File: src/rtl/idu_inst_queue_pkg.sv
// Shared definitions for the IDU instruction queue: default data width,
// RISC-V register-index field positions and the queue entry payload.
package idu_inst_queue_pkg;

    localparam int unsigned XLEN_DEFAULT = 32;
    localparam int unsigned REG_IDX_W    = 5;

    // Source register fields inside a 32-bit instruction word
    localparam int unsigned RS1_LSB = 15;
    localparam int unsigned RS1_MSB = 19;
    localparam int unsigned RS2_LSB = 20;
    localparam int unsigned RS2_MSB = 24;

    // One queued instruction
    typedef struct packed {
        logic [XLEN_DEFAULT-1:0] pc;
        logic [XLEN_DEFAULT-1:0] inst;
        logic                    commit;
    } iq_entry_t;

endpackage

File: src/rtl/idu_hazard_check.sv
// Load-use hazard detector for the instruction at the queue head.
// Ports:
//   head_present - a head instruction is being presented
//   inst         - head instruction word
//   load_valid   - EX stage holds a load
//   load_rd      - destination register of that load
//   stall_c      - head reads the register the load is still producing
module idu_hazard_check
    import idu_inst_queue_pkg::*;
(
    input  logic                    head_present,
    input  logic [XLEN_DEFAULT-1:0] inst,
    input  logic                    load_valid,
    input  logic [REG_IDX_W-1:0]    load_rd,
    output logic                    stall_c
);

    logic [REG_IDX_W-1:0] rs1_c;
    logic [REG_IDX_W-1:0] rs2_c;
    logic                 unused_inst_bits_c;

    // x0 is never a real dependency, so rd==0 never stalls
    always_comb begin
        rs1_c              = inst[RS1_MSB:RS1_LSB];
        rs2_c              = inst[RS2_MSB:RS2_LSB];
        unused_inst_bits_c = ^{inst[XLEN_DEFAULT-1:RS2_MSB+1], inst[RS1_LSB-1:0]};
        stall_c            = head_present && load_valid && (load_rd != '0) &&
                             ((load_rd == rs1_c) || (load_rd == rs2_c));
    end

endmodule

File: src/rtl/idu_inst_queue.sv
// IDU instruction queue: circular FIFO between fetch and decode/EX with
// load-use hazard gating on the head entry.
// Optional feature: define IDU_QUEUE_BYPASS_EN to forward an incoming entry
// straight to the head outputs while the queue is empty.
// Ports:
//   clk, rst                        - clock, synchronous active-high reset
//   IDU_i_valid / IDU_o_ready       - upstream handshake
//   IDU_i_pc, IDU_i_inst, IDU_i_commit - upstream entry
//   IDU_i_flush                     - drop every queued entry
//   EXU_i_load_valid, EXU_i_load_rd - load currently in EX
//   IDU_o_valid / IDU_i_ready       - downstream handshake
//   IDU_o_pc, IDU_o_inst, IDU_o_commit - head entry
//   IDU_o_stall                     - head blocked by load-use hazard
//   IDU_o_count                     - occupancy
// XLEN must match the package entry width.
module idu_inst_queue
    import idu_inst_queue_pkg::*;
#(
    parameter int unsigned DEPTH = 4,
    parameter int unsigned XLEN  = XLEN_DEFAULT
) (
    input  logic                    clk,
    input  logic                    rst,
    input  logic                    IDU_i_valid,
    output logic                    IDU_o_ready,
    input  logic [XLEN-1:0]         IDU_i_pc,
    input  logic [XLEN-1:0]         IDU_i_inst,
    input  logic                    IDU_i_commit,
    input  logic                    IDU_i_flush,
    input  logic                    EXU_i_load_valid,
    input  logic [REG_IDX_W-1:0]    EXU_i_load_rd,
    output logic                    IDU_o_valid,
    input  logic                    IDU_i_ready,
    output logic [XLEN-1:0]         IDU_o_pc,
    output logic [XLEN-1:0]         IDU_o_inst,
    output logic                    IDU_o_commit,
    output logic                    IDU_o_stall,
    output logic [$clog2(DEPTH):0]  IDU_o_count
);

    localparam int unsigned PTR_W = $clog2(DEPTH);
    localparam int unsigned CNT_W = PTR_W + 1;

    iq_entry_t        mem [DEPTH];
    logic [PTR_W-1:0] rd_ptr;
    logic [PTR_W-1:0] wr_ptr;
    logic [CNT_W-1:0] count;

    iq_entry_t in_entry_c;
    iq_entry_t head_c;
    logic      empty_c;
    logic      full_c;
    logic      bypass_c;
    logic      head_present_c;
    logic      stall_c;
    logic      valid_c;
    logic      ready_c;
    logic      pop_c;
    logic      push_c;
    logic      wr_en_c;
    logic      rd_adv_c;

    // Incoming entry in package layout
    always_comb begin
        in_entry_c = '{pc:     XLEN_DEFAULT'(IDU_i_pc),
                       inst:   XLEN_DEFAULT'(IDU_i_inst),
                       commit: IDU_i_commit};
    end

    // Bypass is only possible when nothing older is queued
`ifdef IDU_QUEUE_BYPASS_EN
    assign bypass_c = empty_c && IDU_i_valid;
`else
    assign bypass_c = 1'b0;
`endif

    // Head selection: forwarded input or oldest stored entry
    always_comb begin
        empty_c        = (count == '0);
        full_c         = (count == CNT_W'(DEPTH));
        head_present_c = !empty_c || bypass_c;
        head_c         = bypass_c ? in_entry_c : mem[rd_ptr];
    end

    idu_hazard_check u_hazard (
        .head_present (head_present_c),
        .inst         (head_c.inst),
        .load_valid   (EXU_i_load_valid),
        .load_rd      (EXU_i_load_rd),
        .stall_c      (stall_c)
    );

    // Handshakes; a forwarded entry consumed this cycle is never stored
    always_comb begin
        valid_c  = head_present_c && !stall_c;
        pop_c    = valid_c && IDU_i_ready;
        ready_c  = !full_c || pop_c;
        push_c   = IDU_i_valid && ready_c;
        wr_en_c  = push_c && !(bypass_c && pop_c) && !IDU_i_flush;
        rd_adv_c = pop_c && !bypass_c && !IDU_i_flush;
    end

    // Pointer and occupancy state
    always_ff @(posedge clk) begin
        if (rst) begin
            rd_ptr <= '0;
            wr_ptr <= '0;
            count  <= '0;
        end else if (IDU_i_flush) begin
            rd_ptr <= '0;
            wr_ptr <= '0;
            count  <= '0;
        end else begin
            if (wr_en_c) begin
                wr_ptr <= wr_ptr + PTR_W'(1);
            end
            if (rd_adv_c) begin
                rd_ptr <= rd_ptr + PTR_W'(1);
            end
            case ({wr_en_c, rd_adv_c})
                2'b10:   count <= count + CNT_W'(1);
                2'b01:   count <= count - CNT_W'(1);
                default: count <= count;
            endcase
        end
    end

    // Entry storage; contents are don't-care until written
    always_ff @(posedge clk) begin
        if (wr_en_c && !rst) begin
            mem[wr_ptr] <= in_entry_c;
        end
    end

    // Output drive
    always_comb begin
        IDU_o_ready  = ready_c;
        IDU_o_valid  = valid_c;
        IDU_o_stall  = stall_c;
        IDU_o_pc     = XLEN'(head_c.pc);
        IDU_o_inst   = XLEN'(head_c.inst);
        IDU_o_commit = head_c.commit;
        IDU_o_count  = count;
    end

endmodule

File: config.mk
export PLATFORM = asap7
export DESIGN_NAME = idu_inst_queue
export DESIGN_NICKNAME = d
export VERILOG_FILES = /design/src/rtl/idu_inst_queue_pkg.sv /design/src/rtl/idu_hazard_check.sv /design/src/rtl/idu_inst_queue.sv
export SDC_FILE = /design/constraint.sdc
export NUM_CORES = 1
export LEC_CHECK = 0
export BUFFER_PORTS_ARGS = -buffer_cell BUFx3_ASAP7_75t_R
export CAP_MARGIN = 20
export CORE_AREA = 1 1 19.3 19.5
export CORNER = BC
export DETAILED_ROUTE_END_ITERATION = 10
export DIE_AREA = 0 0 20.3 20.5
export PLACE_DENSITY = 0.75
export SYNTH_ARGS = -nofsm -noshare
export SYNTH_HDL_FRONTEND = slang
export SYNTH_SLANG_ARGS = --single-unit
export TNS_END_PERCENT = 10
File: constraint.sdc
# times in ps, capacitances in fF
create_clock -name clk -period 320 [get_ports clk]
set_input_delay 48 -clock clk [delete_from_list [all_inputs] [get_ports clk]]
set_output_delay 48 -clock clk [all_outputs]
set_load 2 [all_outputs]
After elaboration in Yosys (flattened, before gate mapping)
Memories as Yosys holds them, arrays and structs flattened. A register that Yosys moved wholly into a read port is not among the register bits.
Index checks and enable logic that the tools add are counted.
Widths: inputs -> output; s select.
{"block": "word_totals", "reg_bits": 7, "latch_bits": 0, "ram_bits": 260, "mem_bits_ro": 0, "inputBits": 76, "output_inout_bits": 71, "elab_cells": 38, "n_memories": 1}
{"name": "mem", "words": 4, "word_bits": 65, "read_ports": 1, "rd_ports_with_merged_regs": 1, "wr": 1, "line_no": "idu_inst_queue.sv:44", "rtl": "iq_entry_t mem [DEPTH];"}
{"block": "classes", "add_sub_neg": 4, "n_mul": 0, "div_mod_pow": 0, "n_lt_le_gt_ge": 0, "eq_ne": 5, "shifts": 0, "n_mux": 5, "bitwise_logic": 0, "reduce_logical": 20}
{"op": "$eq 5x5->1", "count": 2}
{"op": "$logic_and 1x1->1", "count": 9}
{"op": "$pmux 3 s2", "count": 1}
{"op": "$logic_not 1->1", "count": 5}
{"op": "$reduce_bool 5->1", "count": 1}
{"op": "$add 2x1->2 const B", "count": 2}
{"op": "$mux 2", "count": 2}
{"op": "$add 3x1->3 const B", "count": 1}
{"op": "$eq 3x3->1 const B", "count": 1}
{"op": "$logic_not 3->1", "count": 1}
{"op": "$sub 3x1->3 const B", "count": 1}
{"op": "$eq 2x1->1 const B", "count": 1}
{"op": "$eq 2x2->1 const B", "count": 1}
{"op": "$logic_or 1x1->1", "count": 2}
{"op": "$mux 1", "count": 2}
{"op": "$reduce_bool 2->1", "count": 1}
{"op": "$reduce_or 2->1", "count": 1}

Logic depth before layout (Yosys ltp)
Gate-level depths: netlist of the first run.
{"block": "depth", "depth_word": 14, "depth_mapped": 13, "ltp_nobuf": 9}

Cells and area by module
From an unflattened synthesis of the first run, not the netlist that was laid out.
{"block": "hier_totals", "hier_cells": 1411, "hier_area_um2": 178.663}
{"mod": "idu_inst_queue", "instances": 1, "cells_per_inst": 1396, "area_each_um2": 176.462, "seq_area_each_um2": 78.440}
{"mod": "idu_hazard_check", "instances": 1, "cells_per_inst": 15, "area_each_um2": 2.202, "seq_area_each_um2": 0.000}

Least setup slack after synthesis of the first run
Ideal clock, no wire load.
{"block": "synth_path", "path_type": "reg2out", "startpoint": "register with a tool-made name", "endpoint": "output IDU_o_ready", "t_arrival_ps": 249.9, "required_ps": 272.0, "slack_ps": 22.1, "path_stages_with_launch": 11, "n_path_buf": 2, "cell_sequence": "DFFHQNx1 INVx1 BUFx3 AO21x1 XOR2x2 AND4x1 AO21x1 AO221x1 BUFx3 AND2x2 INVx1"}
{"element": "to (decl)", "line_no": "idu_inst_queue.sv:25", "rtl": "output logic IDU_o_ready,"}

==> results of run 1 <==
[worst max-delay path: stages, from the launching register on]
cell	delay [ps]
DFFHQNx3	60
BUFx2	24
OR2x2	19
OAI21x1	5
AO21x1	19
XNOR2x2	22
AND4x1	23
AO221x2	29
AND2x4	15
INVx1	6
BUFx3	13
[stage by stage]
step | setup TNS [ps] | cells
2_1_floorplan | 0 | 1372
3_3_place_gp | 0 | 1620
3_5_place_dp | 0 | 1620
4_1_cts | -214 | 1755
5_1_grt | -1494 | 1757
6_report | -293 | 1757
[power by group through the flow]
stage	registers [mW]	clock network, mW	logic (mW)
2_1_floorplan	1.66	0	0.501
3_3_place_gp	1.67	0	0.673
3_5_place_dp	1.67	0	0.678
4_1_cts	1.63	1.18	0.703
5_1_grt	1.64	1.22	0.731
6_report	1.63	1.17	0.699
[repair_timing]
item / in CTS / in global routing
gates resized for setup: 18 / 13
endpoints found under the hold margin: 261 / 0
gates cloned: 2 / 1
setup endpoints to repair: 44 / 279
pin swaps: 5 / 12
setup buffers: 4 / 1
hold buffers: 68 / 0
[flip-flops by register name (all words and copies together), names as in the netlist, named ones only]
signal,cells
mem,260
IDU_o_count,3
rd_ptr,2
wr_ptr,2
[cells by family (layout without fill, tap and decap cells)]
| family | count (synthesis) | after routing | synth area share [%] |
|---|---|---|---|
| buffers and inverters | 177 | 426 | 7.06 |
| flip-flops | 269 | 269 | 43.2 |
| AO/OA/AOI/OAI | 473 | 473 | 27.2 |
| XOR/XNOR | 14 | 14 | 1.24 |
| AND/OR/NAND/NOR | 439 | 439 | 21.3 |
[routing by layer]
layer	global-route usage, %	routed length (µm)	up-vias
M3	20.1	1650	608
M2	24.4	1420	6721
M1	-	-	4988
M7	0	0	-
M5	2.40	120	0
M4	2.22	297	122
M6	0	0	0
[final timing paths]
check,from,to,slack (ps),cells past startpoint
max,register,IDU_o_ready,-33,10
min,IDU_i_flush,IDU_o_count[1],4,3
max reg2reg,register,mem[3][61],-8,12
min reg2reg,mem[2][55],mem[2][55],45,2
[final cells by class]
type	count	area, µm²
fill	1703	122
multi-input combinational	926	90.5
sequential	269	78.5
timing repair buffer	290	27.9
clock buffer	58	8.92
tap	136	3.97
inverter	75	3.31
clock inverter	3	0.467
[cell usage after synthesis (all sizes together) (5+ instances only)]
library cell | number | share of area (%)
INV | 75 | 1.8
AO21 | 72 | 3.5
OR2 | 61 | 2.9
AOI21 | 7 | 0.45
NOR2 | 8 | 0.39
XNOR2 | 9 | 0.80
OR4 | 5 | 0.28
OA21 | 264 | 15
AND3 | 9 | 0.43
OAI21 | 62 | 4.0
DFFHQN | 269 | 43
NAND2 | 329 | 16
BUF | 102 | 5.2
XOR2 | 5 | 0.44
OR3 | 5 | 0.24
AND2 | 15 | 0.72
OA211 | 65 | 4.2
==> metrics.cfg, run 1 <==
[status]
status=complete, but fails checks
violations=negative setup slack

[power_and_ir_drop]
pwr-share-comb_pct=20.0
intPower_mw=2.65
total_power_mw=3.50
p_sw_uw=853
power_leakage_nw=157
power_density_mw_per_mm2=16400
pwr-share-clk_pct=33.4
swShare_pct=24.4
pwr-share-seq_pct=46.6
vdd_drop_max_mv=4.16

[floorplanning]
coreArea_um2=335
pin_count=147
dieArea_um2=416
dieHeight_um=20.5
die_width_um=20.3
placementRows=68
initial_utilization_pct=54.2

[timing]
setup_ws_ps=-33.0
clock_skew_ps=4.67
holdWs_ps=3.65
fmax_mhz=2830
setup_viol=81
fin_crit_sh_pct=110
rsz0062_at_grt=true
min_period_ps=353
hold_viol=0
slew_viol_final=0
tightest_slew_ps=85.6
slew_headroom_pct=73.3

[detailed_routing]
drc=0
finalWirelength_um=3490
viasPerCell=7.08
antenna_left=0
wl_per_cell_um=1.99
vias=12400
drtIter0Drc=223
firstDrtPassIters=4

[grt]
track_usage_pct=10.1
first_global_vias=11500
grt_max_degree=70
grt_pass1_wl_um=5560
grt-ovfl-total=0

[final_layout]
final_common_cell=NAND2x1
design_area_um2=214
nets=1672
area_delta_synth_final_pct=17.6
final_util_pct=63.7
final_cell_mix=329 x NAND2x1, 267 x DFFHQNx1, 264 x OA21x2
antennaDiodeCount=0
layout-drive-gt1-share_pct=48.1

[clocking]
cts_tree=done
root_buffer=BUFx4
cts_sinks=269
cts_made_buffers=34
path_clk_slew_ps=11
clk_latency_ps=69
clk_path_buf_depth=3
cts_max_level=2

[yosys]
ys.flop_type=DFFHQNx1
async_flop_share_pct=0
syn-cell-area_um2=182
syn-num-nets=1448
synth.avg_cell_area_um2=0.132
postSynthCellCount=1372
synth_cell_types=29
ys_ff_latch=269
ys_seq_area_share_pct=43.2
yosysWarnings=1

[placed_design]
dp_hpwl_um=2340
routabilityCongestion=0.563
port_buffers=146
dp_slack_ps=6.90
dpl_cell_area_um2=197

[critical_path]
timing_worst_setup_path_type=reg2out
end_kind=output pin
crit_arrival_ps=305
critPathRequiredTime_ps=272
cp_max_fo=7
start_kind=register

[worst_hold_path]
min_path_type=in2reg

[flow_run]
maxCapViolCount=0

Note: power is estimated with default switching activity, not from simulation.
==> run 2, diff against run 1 <==
Settings changed: ABC_AREA from default to 1, CORE_AREA 1 1 19.3 19.5 to 1 1 19.9 20.1, DIE_AREA 0 0 20.3 20.5 to 0 0 20.9 21.1.
==> run 2 against run 1 <==
Net effect:
- the flow still finishes with violations (negative setup slack)
- non-clock buffer count is 102 higher
- core utilization up 1.8 points
- clock power decreased by 7%
- largest cell class unchanged
==> metrics.cfg, run 2 <==
[floorplanning]
pin_count=147  ; unchanged
dieArea_um2=441  ; +6.0%
die_width_um=20.9  ; +3.0%
placementRows=70  ; +2.9%
initial_utilization_pct=54.1  ; -0.064 points
coreArea_um2=356  ; +6.3%
dieHeight_um=21.1  ; +2.9%

[final_layout]
layout-drive-gt1-share_pct=28.7  ; -19 points
antennaDiodeCount=0  ; unchanged
final_cell_mix=289 x NOR2x1, 286 x AOI21x1, 267 x DFFHQNx1
area_delta_synth_final_pct=21.1
final_common_cell=NOR2x1
nets=1832  ; +9.6%
top_register=mem
design_area_um2=233  ; +9.3%
final_util_pct=65.5  ; +1.8 points
final_cells=1917  ; +9.1%
largest_reg_flops=260  ; unchanged

[yosys]
synthAdderAreaFrac_pct=0  ; unchanged
yosysWarnings=1  ; unchanged
ys.flop_type=DFFHQNx1
syn-cell-area_um2=193  ; +6.2%
synth.avg_cell_area_um2=0.135  ; +1.6%
synth_compound_area_share_pct=30.2  ; +3.0 points
postSynthCellCount=1433  ; +4.4%
yosysTopAreaCellShare_pct=40.7  ; -2.5 points
synth.most_common_cell=NOR2x1
ys_seq_area_share_pct=40.7  ; -2.5 points
synth_simple_gate_area_share_pct=21.4  ; +0.078 points
synthTopCellsByCount=289 x NOR2x1, 286 x AOI21x1, 269 x DFFHQNx1, 220 x AO21x1, 95 x NAND2x1
syn-num-nets=1509  ; +4.2%
async_flop_share_pct=0  ; unchanged
yosysTopAreaCell=DFFHQNx1
yosys-top-cells-area=DFFHQNx1 41%, AOI21x1 17%, NOR2x1 13%
yosys.area_share.xor_xnor_pct=0.174  ; -1.1 points
synth_cell_types=25  ; -14%
synth_comb_area_leader=compound AO/OA/AOI/OAI gates
ys_ff_latch=269  ; unchanged

[worst_hold_path]
min_path_type=in2reg

[power_and_ir_drop]
p_sw_uw=841  ; -1.4%
vdd_drop_max_mv=4.37  ; +5.2%
power_density_mw_per_mm2=14000  ; -14%
intPower_mw=2.44  ; -8.0%
swShare_pct=25.7  ; +1.3 points
power_leakage_nw=170  ; +8.1%
pwr-share-clk_pct=33.3  ; about the same
pwr-share-seq_pct=47.8  ; +1.2 points
pwr-share-comb_pct=18.9  ; -1.1 points

[timing]
setup_ws_ps=-42.8  ; -9.86 ps
min_period_ps=363  ; +9.86 ps
fmax_mhz=2760  ; -2.7%
clock_skew_ps=5.82  ; +1.15 ps
tns_ps=-1086  ; -793 ps
slew_headroom_pct=52.2  ; -21 points
holdWs_ps=4.80  ; +1.15 ps
hold_viol=0  ; unchanged
slew_viol_final=0  ; unchanged
setup_viol=132  ; +63%
rsz0062_at_grt=true
tightest_slew_ps=153  ; +67.2 ps
fin_crit_sh_pct=113  ; +3.1 points

[placed_design]
dp_hpwl_um=2700  ; +15%
routabilityCongestion=0.539  ; -4.2%
dpl_cell_area_um2=214  ; +8.5%
dp.cells=1768  ; +9.1%
port_buffers=146  ; unchanged

[status]
violations=negative setup slack
status=complete, but fails checks

[clocking]
cts_max_level=2  ; unchanged
path_clk_slew_ps=12  ; about the same
cts_tree=done
cts_made_buffers=34  ; unchanged
clk_path_buf_depth=3  ; unchanged
cts_sinks=269  ; unchanged
root_buffer=BUFx4
clk_latency_ps=71  ; +2 ps

[detailed_routing]
route.m3.wl_um=1830  ; +11%
viasPerCell=6.88  ; -2.8%
route.m4.wl_um=346  ; +16%
drtIter0Drc=204  ; -8.5%
highest_layer=M5
firstDrtPassIters=3  ; -1
finalWirelength_um=3720  ; +6.7%
drt-m2-wl_um=1440  ; +1.3%
drc=0  ; unchanged
vias=13200  ; +6.0%
wl_per_cell_um=1.94  ; -2.3%
antenna_left=0  ; unchanged

[grt]
grt_max_degree=68  ; -2.9%
grt-ovfl-total=0  ; unchanged
grt_pass1_wl_um=6020  ; +8.3%
first_global_vias=12700  ; +10%
track_usage_pct=10.2  ; +0.079 points

[critical_path]
start_kind=register
cp_max_fo=67  ; +60
end_kind=output pin
crit_arrival_ps=315  ; +10 ps
critPathRequiredTime_ps=272  ; about the same
timing_worst_setup_path_type=reg2out

[flow_run]
maxCapViolCount=0  ; unchanged

-- run 2: critical path, cell delays in order (launching register included) --
cell	delay (ps)
DFFHQNx3	48
BUFx6f	19
INVx4	13
BUFx3	20
BUFx12f	16
AO21x1	38
AO21x1	18
NAND2x1	8
BUFx3	14
-- run 2: cells by family after synthesis --
logic type	Yosys count
and+or+nand+nor	446
AOI/OAI and AO/OA	555
DFF	269
buffers and inverters	161
xor gates and xnor gates	2
-- run 2: area by class of cell --
cell class / count / area [µm²]
fill: 1817 / 123
multi-input combinational: 1003 / 100
sequential: 269 / 78.5
timing repair buffer: 392 / 40.0
clock buffer: 55 / 8.16
tap: 140 / 4.08
inverter: 56 / 2.52
clock inverter: 2 / 0.175
-- run 2: routing by layer --
| metal | track usage [%] | vias to the layer above |
|---|---|---|
| M7 | 0 | - |
| M3 | 20.8 | 617 |
| M1 | - | 5372 |
| M5 | 2.30 | 0 |
| M4 | 2.45 | 127 |
| M6 | 0 | 0 |
| M2 | 23.9 | 7074 |
-- run 2: repair_timing --
item,in CTS,in global routing
gates resized for setup,6,74
pin swaps,0,9
setup buffers,1,16
hold buffers,65,1
endpoints found under the hold margin,260,1
setup endpoints to repair,107,317
gates cloned,0,9
-- run 2: final timing paths --
check / startpoint / endpoint / slack (ps) / cells after the start
worst max register to register: register / mem[0][32] / -8 / 19
worst min-delay path: IDU_i_inst[8] / mem[0][9] / 5 / 4
worst max-delay path: register / IDU_o_pc[21] / -43 / 8
worst min register to register: mem[3][41] / mem[3][41] / 36 / 1
-- run 2: power groups by stage --
stage               Sequential, mW  Combinational, mW  Clock (mW)
floorplan                     1.60              0.380           0
global route                  1.57              0.647        1.15
finish                        1.57              0.619        1.09
detailed placement            1.61              0.586           0
CTS                           1.57              0.606        1.10
global placement              1.61              0.582           0
-- run 2: metrics by stage --
stage                     power [mW]  setup slack (ps)
after floorplan                 1.98              9.49
after global placement          2.19             -4.39
after detailed placement        2.19             -7.27
after CTS                       3.28             -39.3
after global routing            3.37             -48.2
final                           3.28             -42.8
